## config.mk

```make
export PLATFORM = ihp-sg13g2
export DESIGN_NAME = dds_spi_loader
export DESIGN_NICKNAME = d
export VERILOG_FILES = /design/src/rtl/dds_spi_loader.sv
export SDC_FILE = /design/constraint.sdc
export NUM_CORES = 1
export LEC_CHECK = 0
export ABC_AREA = 0
export ABC_CLOCK_PERIOD_IN_PS = 1360
export CAP_MARGIN = 20
export CORE_UTILIZATION = 45
export CTS_CLUSTER_SIZE = 8
export DETAILED_ROUTE_END_ITERATION = 10
export DONT_BUFFER_PORTS = 1
export PLACE_DENSITY = 0.72
export SLEW_MARGIN = 20
export SYNTH_ARGS = -nofsm -noshare
export SYNTH_HDL_FRONTEND = slang
export SYNTH_SLANG_ARGS = --single-unit
```

## constraint.sdc

```tcl
create_clock -name SYS_CLK -period 1.36 [get_ports SYS_CLK]
set_input_delay 0.204 -clock SYS_CLK [delete_from_list [all_inputs] [get_ports SYS_CLK]]
set_output_delay 0.204 -clock SYS_CLK [all_outputs]
set_load 0.03 [all_outputs]
```

## src/rtl/dds_spi_loader.sv

```systemverilog
// rtl/dds_spi_loader.sv - serialises the five-word DDS register set over a 3-wire SPI link
module dds_spi_loader #(
    parameter int          CLK_DIV    = 4,
    parameter int          GAP        = 4,
    parameter logic [15:0] RESET_WORD = 16'h2100
) (
    input  logic        SYS_CLK,
    input  logic        RST_N,
    input  logic [7:0]  dds_control_reg,
    input  logic [15:0] dds_frequency_reg0_LSB,
    input  logic [15:0] dds_frequency_reg0_MSB,
    input  logic [15:0] dds_phase_reg0,
    input  logic [15:0] dds_exit_reset,
    output logic        DDS_SCLK,
    output logic        DDS_SDATA,
    output logic        DDS_FSYNC,
    output logic        busy,
    output logic        done
);

    localparam logic [2:0] ST_IDLE      = 3'd0;
    localparam logic [2:0] ST_LOAD      = 3'd1;
    localparam logic [2:0] ST_FS_SETUP  = 3'd2;
    localparam logic [2:0] ST_SCLK_LOW  = 3'd3;
    localparam logic [2:0] ST_SCLK_HIGH = 3'd4;
    localparam logic [2:0] ST_FS_HOLD   = 3'd5;
    localparam logic [2:0] ST_GAP       = 3'd6;
    localparam logic [2:0] ST_DONE      = 3'd7;

    localparam logic [7:0] DIV_RELOAD = 8'(CLK_DIV - 1);
    localparam logic [7:0] GAP_RELOAD = 8'(GAP - 1);

    logic [2:0]  state;
    logic [2:0]  state_nxt;
    logic [7:0]  half_cnt;
    logic [3:0]  bit_idx;
    logic [2:0]  word_idx;
    logic [15:0] shadow [0:4];
    logic [15:0] cur_word;
    logic        sync_q1;
    logic        sync_q2;
    logic        edge_q;
    logic        req_pending;
    logic        rise;
    logic        tick;
    logic        in_frame;
    logic        unused_ctl;

    assign unused_ctl = ^dds_control_reg[7:1];

    // Load request crosses from the SCL domain through a 2-flop synchroniser
    always_ff @(posedge SYS_CLK or negedge RST_N) begin
        if (!RST_N) begin
            sync_q1     <= 1'b0;
            sync_q2     <= 1'b0;
            edge_q      <= 1'b0;
            req_pending <= 1'b0;
        end else begin
            sync_q1     <= dds_control_reg[0];
            sync_q2     <= sync_q1;
            edge_q      <= sync_q2;
            // A new edge landing on the LOAD cycle must survive the clear
            req_pending <= rise | (req_pending & (state != ST_LOAD));
        end
    end

    assign rise = sync_q2 & ~edge_q;
    assign tick = (half_cnt == 8'd0);

    always_comb begin
        state_nxt = state;
        case (state)
            ST_IDLE:      if (req_pending || rise) state_nxt = ST_LOAD;
            ST_LOAD:      state_nxt = ST_FS_SETUP;
            ST_FS_SETUP:  if (tick) state_nxt = ST_SCLK_LOW;
            ST_SCLK_LOW:  if (tick) state_nxt = (bit_idx == 4'd0) ? ST_FS_HOLD : ST_SCLK_HIGH;
            ST_SCLK_HIGH: if (tick) state_nxt = ST_SCLK_LOW;
            ST_FS_HOLD:   if (tick) state_nxt = ST_GAP;
            ST_GAP:       if (tick) state_nxt = (word_idx == 3'd4) ? ST_DONE : ST_FS_SETUP;
            ST_DONE:      state_nxt = ST_IDLE;
            default:      state_nxt = ST_IDLE;
        endcase
    end

    always_ff @(posedge SYS_CLK or negedge RST_N) begin
        if (!RST_N) begin
            state    <= ST_IDLE;
            half_cnt <= 8'd0;
            bit_idx  <= 4'd0;
            word_idx <= 3'd0;
        end else begin
            state <= state_nxt;
            if (state_nxt != state)
                half_cnt <= (state_nxt == ST_GAP) ? GAP_RELOAD : DIV_RELOAD;
            else if (!tick)
                half_cnt <= half_cnt - 8'd1;
            case (state)
                ST_LOAD: begin
                    word_idx <= 3'd0;
                    bit_idx  <= 4'd15;
                end
                ST_SCLK_LOW: if (tick && bit_idx != 4'd0) bit_idx <= bit_idx - 4'd1;
                ST_GAP: if (tick && word_idx != 3'd4) begin
                    word_idx <= word_idx + 3'd1;
                    bit_idx  <= 4'd15;
                end
                default: ;
            endcase
        end
    end

    // Words are frozen here so register writes mid-sequence only affect the next load
    always_ff @(posedge SYS_CLK) begin
        if (state == ST_LOAD) begin
            shadow[0] <= RESET_WORD;
            shadow[1] <= dds_frequency_reg0_LSB;
            shadow[2] <= dds_frequency_reg0_MSB;
            shadow[3] <= dds_phase_reg0;
            shadow[4] <= dds_exit_reset;
        end
    end

    always_comb begin
        cur_word = 16'h0000;
        case (word_idx)
            3'd0:    cur_word = shadow[0];
            3'd1:    cur_word = shadow[1];
            3'd2:    cur_word = shadow[2];
            3'd3:    cur_word = shadow[3];
            3'd4:    cur_word = shadow[4];
            default: cur_word = 16'h0000;
        endcase
    end

    assign in_frame  = (state == ST_FS_SETUP) || (state == ST_SCLK_LOW) ||
                       (state == ST_SCLK_HIGH) || (state == ST_FS_HOLD);
    assign DDS_SCLK  = (state != ST_SCLK_LOW);
    assign DDS_FSYNC = ~in_frame;
    assign DDS_SDATA = in_frame & cur_word[bit_idx];
    assign busy      = (state != ST_IDLE);
    assign done      = (state == ST_DONE);

endmodule
```

==> results of run 1 <==
-- flip-flops by register name (all words and copies together), names as in the netlist --
register     flops
sync_q2          1
bit_idx          4
edge_q           1
state            3
shadow          64
word_idx         3
sync_q1          1
half_cnt         8
req_pending      1
-- kinds of logic after synthesis --
kind of cell | count (synthesis) | synth area share [%]
and+or+nand+nor | 98 | 11.63
DFF | 86 | 55.93
muxes | 82 | 20.28
AOI/OAI and AO/OA | 56 | 7.531
buffers and inverters | 32 | 3.565
xor gates and xnor gates | 5 | 0.9635
other | 1 | 0.09635
-- path summary, 6_finish.rpt --
| check | slack (ns) | cells past startpoint | to |
|---|---|---|---|
| max | -0.29 | 7 | DDS_SDATA |
| min | 0.19 | 0 | sync_q2 |
| max reg2reg | 0.11 | 7 | half_cnt[0] |
| min reg2reg | 0.19 | 0 | sync_q2 |
| max in group asynchronous | 0.20 | 4 | half_cnt[2] |
| min in group asynchronous | 0.60 | 2 | word_idx[2] |
-- synth_stat cells, types with 2 or more instances --
cell type   n
nand3_1     8
nor2_1     24
nor2b_1    16
buf_2      11
or2_1       4
xnor2_1     5
nor4_1      3
inv_1      11
mux2_1     80
a221oi_1    4
a21oi_1    17
and2_1      6
and3_1      4
o21ai_1    17
nor3_1      8
mux4_1      2
a22oi_1    16
buf_1       5
dfrbpq_1   86
nand2b_1    7
nand4_1     5
buf_4       5
nand2_1    10
-- where the power goes --
group / switching (uW) / total (uW) / internal (uW)
sequential: 417 / 5380 / 4960
combinational: 1170 / 2770 / 1600
clock: 670 / 1580 / 911
-- layout make-up --
class                   count  share of cell area, %
repair buffers            124                  16.58
clock inverters            10                 0.5489
clock buffers              17                  3.952
tie cells                  64                  4.684
inverters                  11                 0.6038
multi-input cells         241                  31.09
flip-flops and latches     86                  42.54
-- through the flow --
| stage | std cells | area [um^2] |
|---|---|---|
| floorplan | 423 | 7991 |
| global placement | 449 | 8196 |
| finish | 553 | 9916 |
| detailed placement | 449 | 8196 |
| global route | 553 | 9916 |
| CTS | 546 | 9827 |
-- worst register-to-register path, stage by stage (launching register included) --
cell      delay [ns]
dfrbpq_1        0.21
nor4_2          0.18
buf_1           0.12
nand3_1         0.10
buf_1           0.18
a22oi_1         0.11
buf_2           0.14
or2_1           0.09
-- per-layer routing --
layer | vias to the layer above | global-route usage, % | part of all wire, %
Metal1 | 1676 | - | -
Metal2 | 1414 | 19.06 | 55
Metal3 | 65 | 11.85 | 43
Metal4 | 2 | 0.1690 | 2.4
Metal5 | - | 0 | 0.15
-- repair_timing --
action,in CTS,in global routing
hold buffers,66,0
setup buffers,4,4
gates cloned,0,0
gates resized for setup,15,12
pin swaps,6,7
endpoints found under the hold margin,87,0
endpoints found under the setup margin,1,7
==> results.json, run 1 <==
{
  "whs_ns": 0.1946,
  "syn_avg_cell_area_um2": 20.93,
  "power_density_nw_per_um2": 981.7,
  "routedWlPerCell_um": 26.17,
  "numCtsBuffers": 17,
  "pre_cts_slack_ns": -0.01373,
  "drive_above_1_share_pct": 10.67,
  "slowest_stage": "dfrbpq_2",
  "grt_pass1_wl_um": 22660,
  "timing.final.crit_period_ns": 1.645,
  "min_from": "sync_q1",
  "yosysWarnings": 2,
  "yosysTopAreaCellShare_pct": 55.93,
  "syn-cell-area_um2": 7533,
  "final_util_pct": 61.56,
  "viasPerCell": 5.709,
  "grt_start_max_net_pins": 23,
  "dr.pass1.iters": 4,
  "violations": "fanout limit, setup timing",
  "drt_iter0_markers": 168,
  "setup_ws_ns": -0.2851,
  "vias": 3157,
  "io_pins": 79,
  "fill_cells": 774,
  "numPortBuffers": 0,
  "clock-sinks": 86,
  "wl_metal3_um": 6192,
  "drv_fanout": 1,
  "chipWidth_um": 164.4,
  "area_growth_syn_to_layout_pct": 31.62,
  "cp_slowest_stage_delay_ns": 0.23,
  "relSlewSlack_pct": 89.81,
  "total_power_uw": 9734,
  "place_congestion": 0.5137,
  "grt_use_total_pct": 7.578,
  "start_util_pct": 46.77,
  "hold_viol_final": 0,
  "critical-path-top-delay-family": "simple AND/OR/NAND/NOR gates",
  "cts_root_buf": "buf_4",
  "multi_input_area_um2": 3083,
  "max-vdd-ir-drop_mv": 10.06,
  "hp-class": "register to register",
  "fin_nets": 619,
  "tightest_slew_ns": 0.2556,
  "p_leak_uw": 0.4665,
  "tap_cells": 0,
  "netlist_instances": 360,
  "finalCritPeriodShare_pct": 121.0,
  "ant_nets": 0,
  "setup_viol": 1,
  "r2r-start": "half_cnt[0]",
  "critical_path.cell_chain": "nor2b_2, buf_2, a22oi_1, o21ai_1, a22oi_1, a22oi_1, and3_2",
  "setup.worst_path.end_class": "output port",
  "register_area_um2": 4218,
  "rsz0062_at_grt": "yes",
  "dieArea_um2": 27020,
  "worst_ep_arrival_time_ns": 1.44,
  "drcViolationCount": 0,
  "crit_required_ns": 1.16,
  "startpoint": "word_idx[1]",
  "antenna_cells": 0,
  "max-cap-violations": 0,
  "slew_viol_final": 0,
  "yosysSeqAreaShare_pct": 55.93,
  "final_common_cell": "dfrbpq_1",
  "dr_wl_metal4_um": 353,
  "clkLatencyLatePin_ns": 0.35,
  "ys_seq_elements": 86,
  "clock_skew_ns": 0.004824,
  "routed_wirelength_um": 14470,
  "die-height_um": 164.4,
  "yosys.area.top_type": "dfrbpq_1",
  "ys.flop_type": "dfrbpq_1",
  "clock_path_buffers": 2,
  "status": "finished, violations left",
  "core_area_um2": 16110,
  "crit_buf_inv": 1,
  "antenna_found_initial": 0,
  "synthDistinctLibCells": 29,
  "fp-row-count": 33,
  "grt_pass1_vias": 3387,
  "dp_hpwl_um": 10230,
  "synthTopCellsByArea": "dfrbpq_1 56%, mux2_1 19%, nor2_1 2.3%",
  "path_max_fanout": 5,
  "worstSetupPathType": "register to output port",
  "final_cell_mix": "83 x dfrbpq_1, 80 x mux2_1, 66 x dlygate4sd3_1",
  "h-tree-depth": 4,
  "cpMostUsedCell": "a22oi_1",
  "clkTransAtPathRegs_ns": 0.04,
  "cts_tree": "built",
  "max_freq_mhz": 607.9,
  "wl_metal2_um": 7905,
  "fin_tns_setup_ns": -0.2851,
  "cp-start-kind": "register",
  "overflow": 0
}
Note: power is estimated with default switching activity, not from simulation.
==> run 2: changes to the inputs <==
--- a/config.mk
+++ b/config.mk
@@ -13,6 +13,8 @@
 export DETAILED_ROUTE_END_ITERATION = 10
 export DONT_BUFFER_PORTS = 1
 export PLACE_DENSITY = 0.72
+export RECOVER_POWER = 25
+export REMOVE_ABC_BUFFERS = 1
 export SLEW_MARGIN = 20
 export SYNTH_ARGS = -nofsm -noshare
 export SYNTH_HDL_FRONTEND = slang
==> run 2 against run 1 <==
Against the previous run:
- clock skew decreased by 0.00062 ns
- largest power group unchanged
- die area is the same
- fmax decreased by 2.1%
- the flow still finishes with violations (fanout limit, setup timing)
- clock power down 3%
- critical path type unchanged
- routed wire length down 0.47%
- cell area up 0.84%
- via count decreased by 1.0%
- sequential cell count is the same
- non-clock buffer count decreased by 1
- utilization rose by 0.52 points
==> results.json, run 2 (synthesized netlist as in run 1, its figures left out) <==
{
  "register_area_um2": 4217,
  "violations": "fanout limit, setup timing",
  "clkLatencyLatePin_ns": 0.34,
  "power_density_nw_per_um2": 972.6,
  "multi_input_area_um2": 3135,
  "fill_cells": 772,
  "max-cap-violations": 0,
  "core_area_um2": 16110,
  "final_cell_mix": "84 x dfrbpq_1, 80 x mux2_1, 66 x dlygate4sd3_1",
  "drt_iter0_markers": 181,
  "crit_required_ns": 1.16,
  "viasPerCell": 5.661,
  "grt_start_max_net_pins": 23,
  "largest_reg_flops": 64,
  "chipWidth_um": 164.4,
  "dp_hpwl_um": 10300,
  "regMostFlops": "shadow",
  "fin_tns_setup_ns": -0.3207,
  "vias": 3125,
  "setup.worst_path.end_class": "output port",
  "tap_cells": 0,
  "setup_viol": 1,
  "drv_fanout": 1,
  "grt_use_total_pct": 7.351,
  "p_leak_uw": 0.4651,
  "dieArea_um2": 27020,
  "finalCritPeriodShare_pct": 123.6,
  "routed_wirelength_um": 14410,
  "overflow": 0,
  "antenna_cells": 0,
  "hold_viol_final": 0,
  "numCtsBuffers": 17,
  "ant_nets": 0,
  "io_pins": 79,
  "whs_ns": 0.1942,
  "start_util_pct": 46.77,
  "clock-sinks": 86,
  "drcViolationCount": 0,
  "setup_ws_ns": -0.3207,
  "routedWlPerCell_um": 26.10,
  "worst_ep_arrival_time_ns": 1.48,
  "drive_above_1_share_pct": 10.69,
  "largestRegisters": "shadow (64), half_cnt (8), bit_idx (4)",
  "cp-start-kind": "register",
  "slowest_stage": "dfrbpq_2",
  "critical-path-top-delay-family": "compound AO/OA/AOI/OAI gates",
  "grt_pass1_vias": 3350,
  "tightest_slew_ns": 0.2680,
  "numPortBuffers": 0,
  "max_freq_mhz": 595.0,
  "clkTransAtPathRegs_ns": 0.03,
  "final_common_cell": "dfrbpq_1",
  "place_congestion": 0.5333,
  "clock_skew_ns": 0.004203,
  "critical_path.cell_chain": "nor2b_2, buf_8, a221oi_1, a21oi_1, a21oi_2, a21oi_2, and3_2, buf_8",
  "path_max_fanout": 6,
  "die-height_um": 164.4,
  "max-vdd-ir-drop_mv": 19.06,
  "rsz0062_at_grt": "yes",
  "worstSetupPathType": "register to output port",
  "area_growth_syn_to_layout_pct": 32.73,
  "hp-class": "register to register",
  "fp-row-count": 33,
  "antenna_found_initial": 0,
  "relSlewSlack_pct": 89.31,
  "fin_nets": 618,
  "cts_tree": "built",
  "cp_slowest_stage_delay_ns": 0.23,
  "timing.final.crit_period_ns": 1.681,
  "cts_root_buf": "buf_4",
  "status": "finished, violations left",
  "dr.pass1.iters": 4,
  "slew_viol_final": 0,
  "grt_pass1_wl_um": 22010,
  "crit_buf_inv": 2,
  "h-tree-depth": 4,
  "clock_path_buffers": 2
}
## run 2: final timing paths
path | from | endpoint | slack (ns) | cells after the start
worst max-delay path | word_idx[1] | DDS_SDATA | -0.32 | 8
worst min-delay path | sync_q1 | sync_q2 | 0.19 | 0
worst max register to register | state[2] | shadow[0][18] | 0.05 | 5
worst min register to register | sync_q1 | sync_q2 | 0.19 | 0
max in group asynchronous | RST_N | sync_q2 | 0.45 | 3
min in group asynchronous | RST_N | state[2] | 0.57 | 2
## run 2: what timing repair did
action / CTS / global route
setup buffers: 1 / 4
gates cloned: 0 / 0
endpoints found under the hold margin: 86 / 1
setup endpoints to repair: 3 / 4
pin swaps: 5 / 8
resized for setup: 15 / 16
hold buffers: 65 / 1
## run 2: cell type report
type                       instances  share of cell area [%]
clock buffer                      17                   3.919
clock inverter                    10                  0.5444
inverter                          11                  0.5988
multi-input combinational        241                   31.36
sequential                        86                   42.17
tie                               64                   4.645
timing repair buffer             123                   16.77
## run 2: metal layers
| layer | share of wire [%] | vias up | global-route usage, % | routed length [um] |
|---|---|---|---|---|
| Metal5 | 0 | - | 0 | 0 |
| Metal4 | 2.6 | 0 | 0.1352 | 373 |
| Metal3 | 41 | 70 | 10.84 | 5864 |
| Metal2 | 57 | 1383 | 19.37 | 8167 |
| Metal1 | - | 1672 | - | - |
## run 2: worst register-to-register path, stage delays in order, from the launching register on
cell and delay [ns]:
dfrbpq_1 0.25, nor3_1 0.16, buf_1 0.27, buf_8 0.16
buf_1 0.15, mux2_1 0.20
## run 2: metrics by stage
stage | setup WS (ns) | power (uW) | instances | area, um^2 | util [%]
6_report | -0.3207 | 9725 | 552 | 9999 | 62.08
2_1_floorplan | -2.586 | 7174 | 402 | 7782 | -
5_1_grt | -0.4296 | 10190 | 552 | 9999 | 62.08
3_3_place_gp | -0.03679 | 7907 | 451 | 8256 | 51.26
4_1_cts | -0.3079 | 9731 | 544 | 9854 | 61.18
3_5_place_dp | -0.02793 | 8017 | 451 | 8256 | 51.26
## run 2: report_power, final
group / switching (uW) / internal (uW)
sequential: 432 / 4960
combinational: 1180 / 1610
clock: 632 / 909
total: 2240 / 7480
==> run 3: changes to the inputs <==
--- a/config.mk
+++ b/config.mk
@@ -9,6 +9,7 @@
 export ABC_CLOCK_PERIOD_IN_PS = 1360
 export CAP_MARGIN = 20
 export CORE_UTILIZATION = 45
+export CTS_BUF_LIST = sg13g2_buf_8
 export CTS_CLUSTER_SIZE = 8
 export DETAILED_ROUTE_END_ITERATION = 10
 export DONT_BUFFER_PORTS = 1
==> run 3 against run 2 <==
Against the previous run:
- sequential cell count stayed put
- global-route usage is 0.56 points lower
- cell area decreased by 11%
- clock skew grew 0.0019 ns
- critical path depth stayed put
- the flow still finishes with violations (fanout limit, setup timing)
- clock power barely moved
- first-iteration DRC count is 23% lower
- count of clock-buffer cells in the layout unchanged
- worst hold slack lost 0.12 ns
- via count is 9.4% lower
==> results.json, run 3 (synthesized netlist as in run 1, its figures left out) <==
{
  "status": "finished, violations left",
  "violations": "fanout limit, setup timing",
  "setup_viol": 1,
  "place_congestion": 0.5333,
  "die-height_um": 164.4,
  "dr.pass1.iters": 4,
  "fp-row-count": 33,
  "setup.worst_path.end_class": "output port",
  "cts_tree": "built",
  "clock_skew_ns": 0.006098,
  "largest_reg_flops": 64,
  "hp-class": "primary input to async pin",
  "p_leak_uw": 0.5054,
  "grt_pass1_wl_um": 20020,
  "drcViolationCount": 0,
  "timing.final.crit_period_ns": 1.558,
  "dieArea_um2": 27020,
  "ant_nets": 0,
  "fin_tns_setup_ns": -0.1981,
  "setup_ws_ns": -0.1981,
  "final_cell_mix": "84 x dfrbpq_1, 80 x mux2_1, 64 x tiehi",
  "antenna_found_initial": 0,
  "routedWlPerCell_um": 26.82,
  "tightest_slew_ns": 0.2657,
  "viasPerCell": 5.811,
  "rsz0062_at_grt": "yes",
  "grt_start_max_net_pins": 23,
  "startpoint": "word_idx[1]",
  "drt_iter0_markers": 139,
  "path_max_fanout": 6,
  "r2r-start": "state[2]",
  "chipWidth_um": 164.4,
  "worst_ep_arrival_time_ns": 1.35,
  "final_common_cell": "dfrbpq_1",
  "grt_use_total_pct": 6.795,
  "overflow": 0,
  "slew_viol_final": 0,
  "register_area_um2": 4217,
  "drv_fanout": 1,
  "power_density_nw_per_um2": 1073,
  "grt_pass1_vias": 3015,
  "cts_root_buf": "buf_8",
  "routed_wirelength_um": 13060,
  "max-cap-violations": 0,
  "tap_cells": 0,
  "clkTransAtPathRegs_ns": 0.03,
  "clock-sinks": 86,
  "regMostFlops": "shadow",
  "io_pins": 79,
  "area_growth_syn_to_layout_pct": 18.38,
  "numPortBuffers": 0,
  "drive_above_1_share_pct": 11.29,
  "placedCellCount": 451,
  "largestRegisters": "shadow (64), half_cnt (8), bit_idx (4)",
  "numCtsBuffers": 17,
  "hold_viol_final": 0,
  "h-tree-depth": 4,
  "final_cell_count_no_fill": 487,
  "relSlewSlack_pct": 89.41,
  "antenna_cells": 0,
  "cp_slowest_stage_delay_ns": 0.23,
  "start_util_pct": 46.77,
  "max_freq_mhz": 641.8,
  "dp_hpwl_um": 10300,
  "critical_path.cell_chain": "nor2b_2, buf_8, a221oi_1, a21oi_1, a21oi_2, a21oi_2, and3_2, buf_8",
  "fin_nets": 553,
  "max-vdd-ir-drop_mv": 11.98,
  "fill_cells": 853,
  "clkLatencyLatePin_ns": 0.23,
  "crit_required_ns": 1.16,
  "clock_path_buffers": 2,
  "slowest_stage": "dfrbpq_2",
  "vias": 2830,
  "finalCritPeriodShare_pct": 114.6,
  "cp-start-kind": "register",
  "worstSetupPathType": "register to output port",
  "multi_input_area_um2": 3121,
  "core_area_um2": 16110
}
run 3: layout make-up:
cell class | instances | share of cell area, %
clock buffer | 17 | 4.496
clock inverter | 10 | 0.6104
inverter | 11 | 0.6714
multi-input combinational | 241 | 34.99
sequential | 86 | 47.28
tie | 64 | 5.209
timing repair buffer | 58 | 6.734
run 3: final timing paths:
path | endpoint | slack (ns) | cells after the start
setup / recovery | DDS_SDATA | -0.20 | 8
hold / removal | half_cnt[0] | 0.07 | 0
setup reg to reg | shadow[0][27] | 0.09 | 4
hold reg to reg | sync_q2 | 0.19 | 0
max in group asynchronous | word_idx[0] | 1.26 | 0
min in group SYS_CLK | shadow[0][16] | 0.10 | 1
run 3: layer usage:
layer	vias to the layer above	global-route usage [%]	part of all wire [%]	wire, um
Metal5	-	0	0.061	8
Metal4	2	0.1521	2.3	294
Metal3	54	10.45	43	5639
Metal2	1237	17.32	55	7119
Metal1	1537	-	-	-
run 3: through the flow:
stage	utilization (%)	setup slack, ns	power, uW	hold WS, ns	instance area (um^2)
after floorplan	-	-2.586	7174	0.1836	7782
after global placement	51.26	-0.03679	7907	0.1859	8256
after detailed placement	51.26	-0.02793	8017	0.1855	8256
after CTS	54.73	-0.1957	9633	0.07294	8814
after global routing	55.37	-0.2753	10020	0.05647	8918
final	55.37	-0.1981	9565	0.07169	8918
run 3: report_power, final:
| part | internal [uW] | switching [uW] |
|---|---|---|
| sequential | 4970 | 421 |
| combinational | 1500 | 1100 |
| clock | 931 | 643 |
run 3: what timing repair did:
| action | 4_1_cts | 5_1_grt |
|---|---|---|
| hold buffers | 1 | 0 |
| endpoints found under the setup margin | 1 | 4 |
| gates resized for setup | 14 | 11 |
| pin swaps | 5 | 8 |
| setup buffers | 1 | 7 |
| hold endpoints to repair | 1 | 0 |
run 3: critical path, delay by kind of cell, from the launching register on:
family,cells,cell delay [ns]
DFF,1,0.23
AOI/OAI and AO/OA,4,0.37
and+or+nand+nor,2,0.34
buffers and inverters,2,0.20
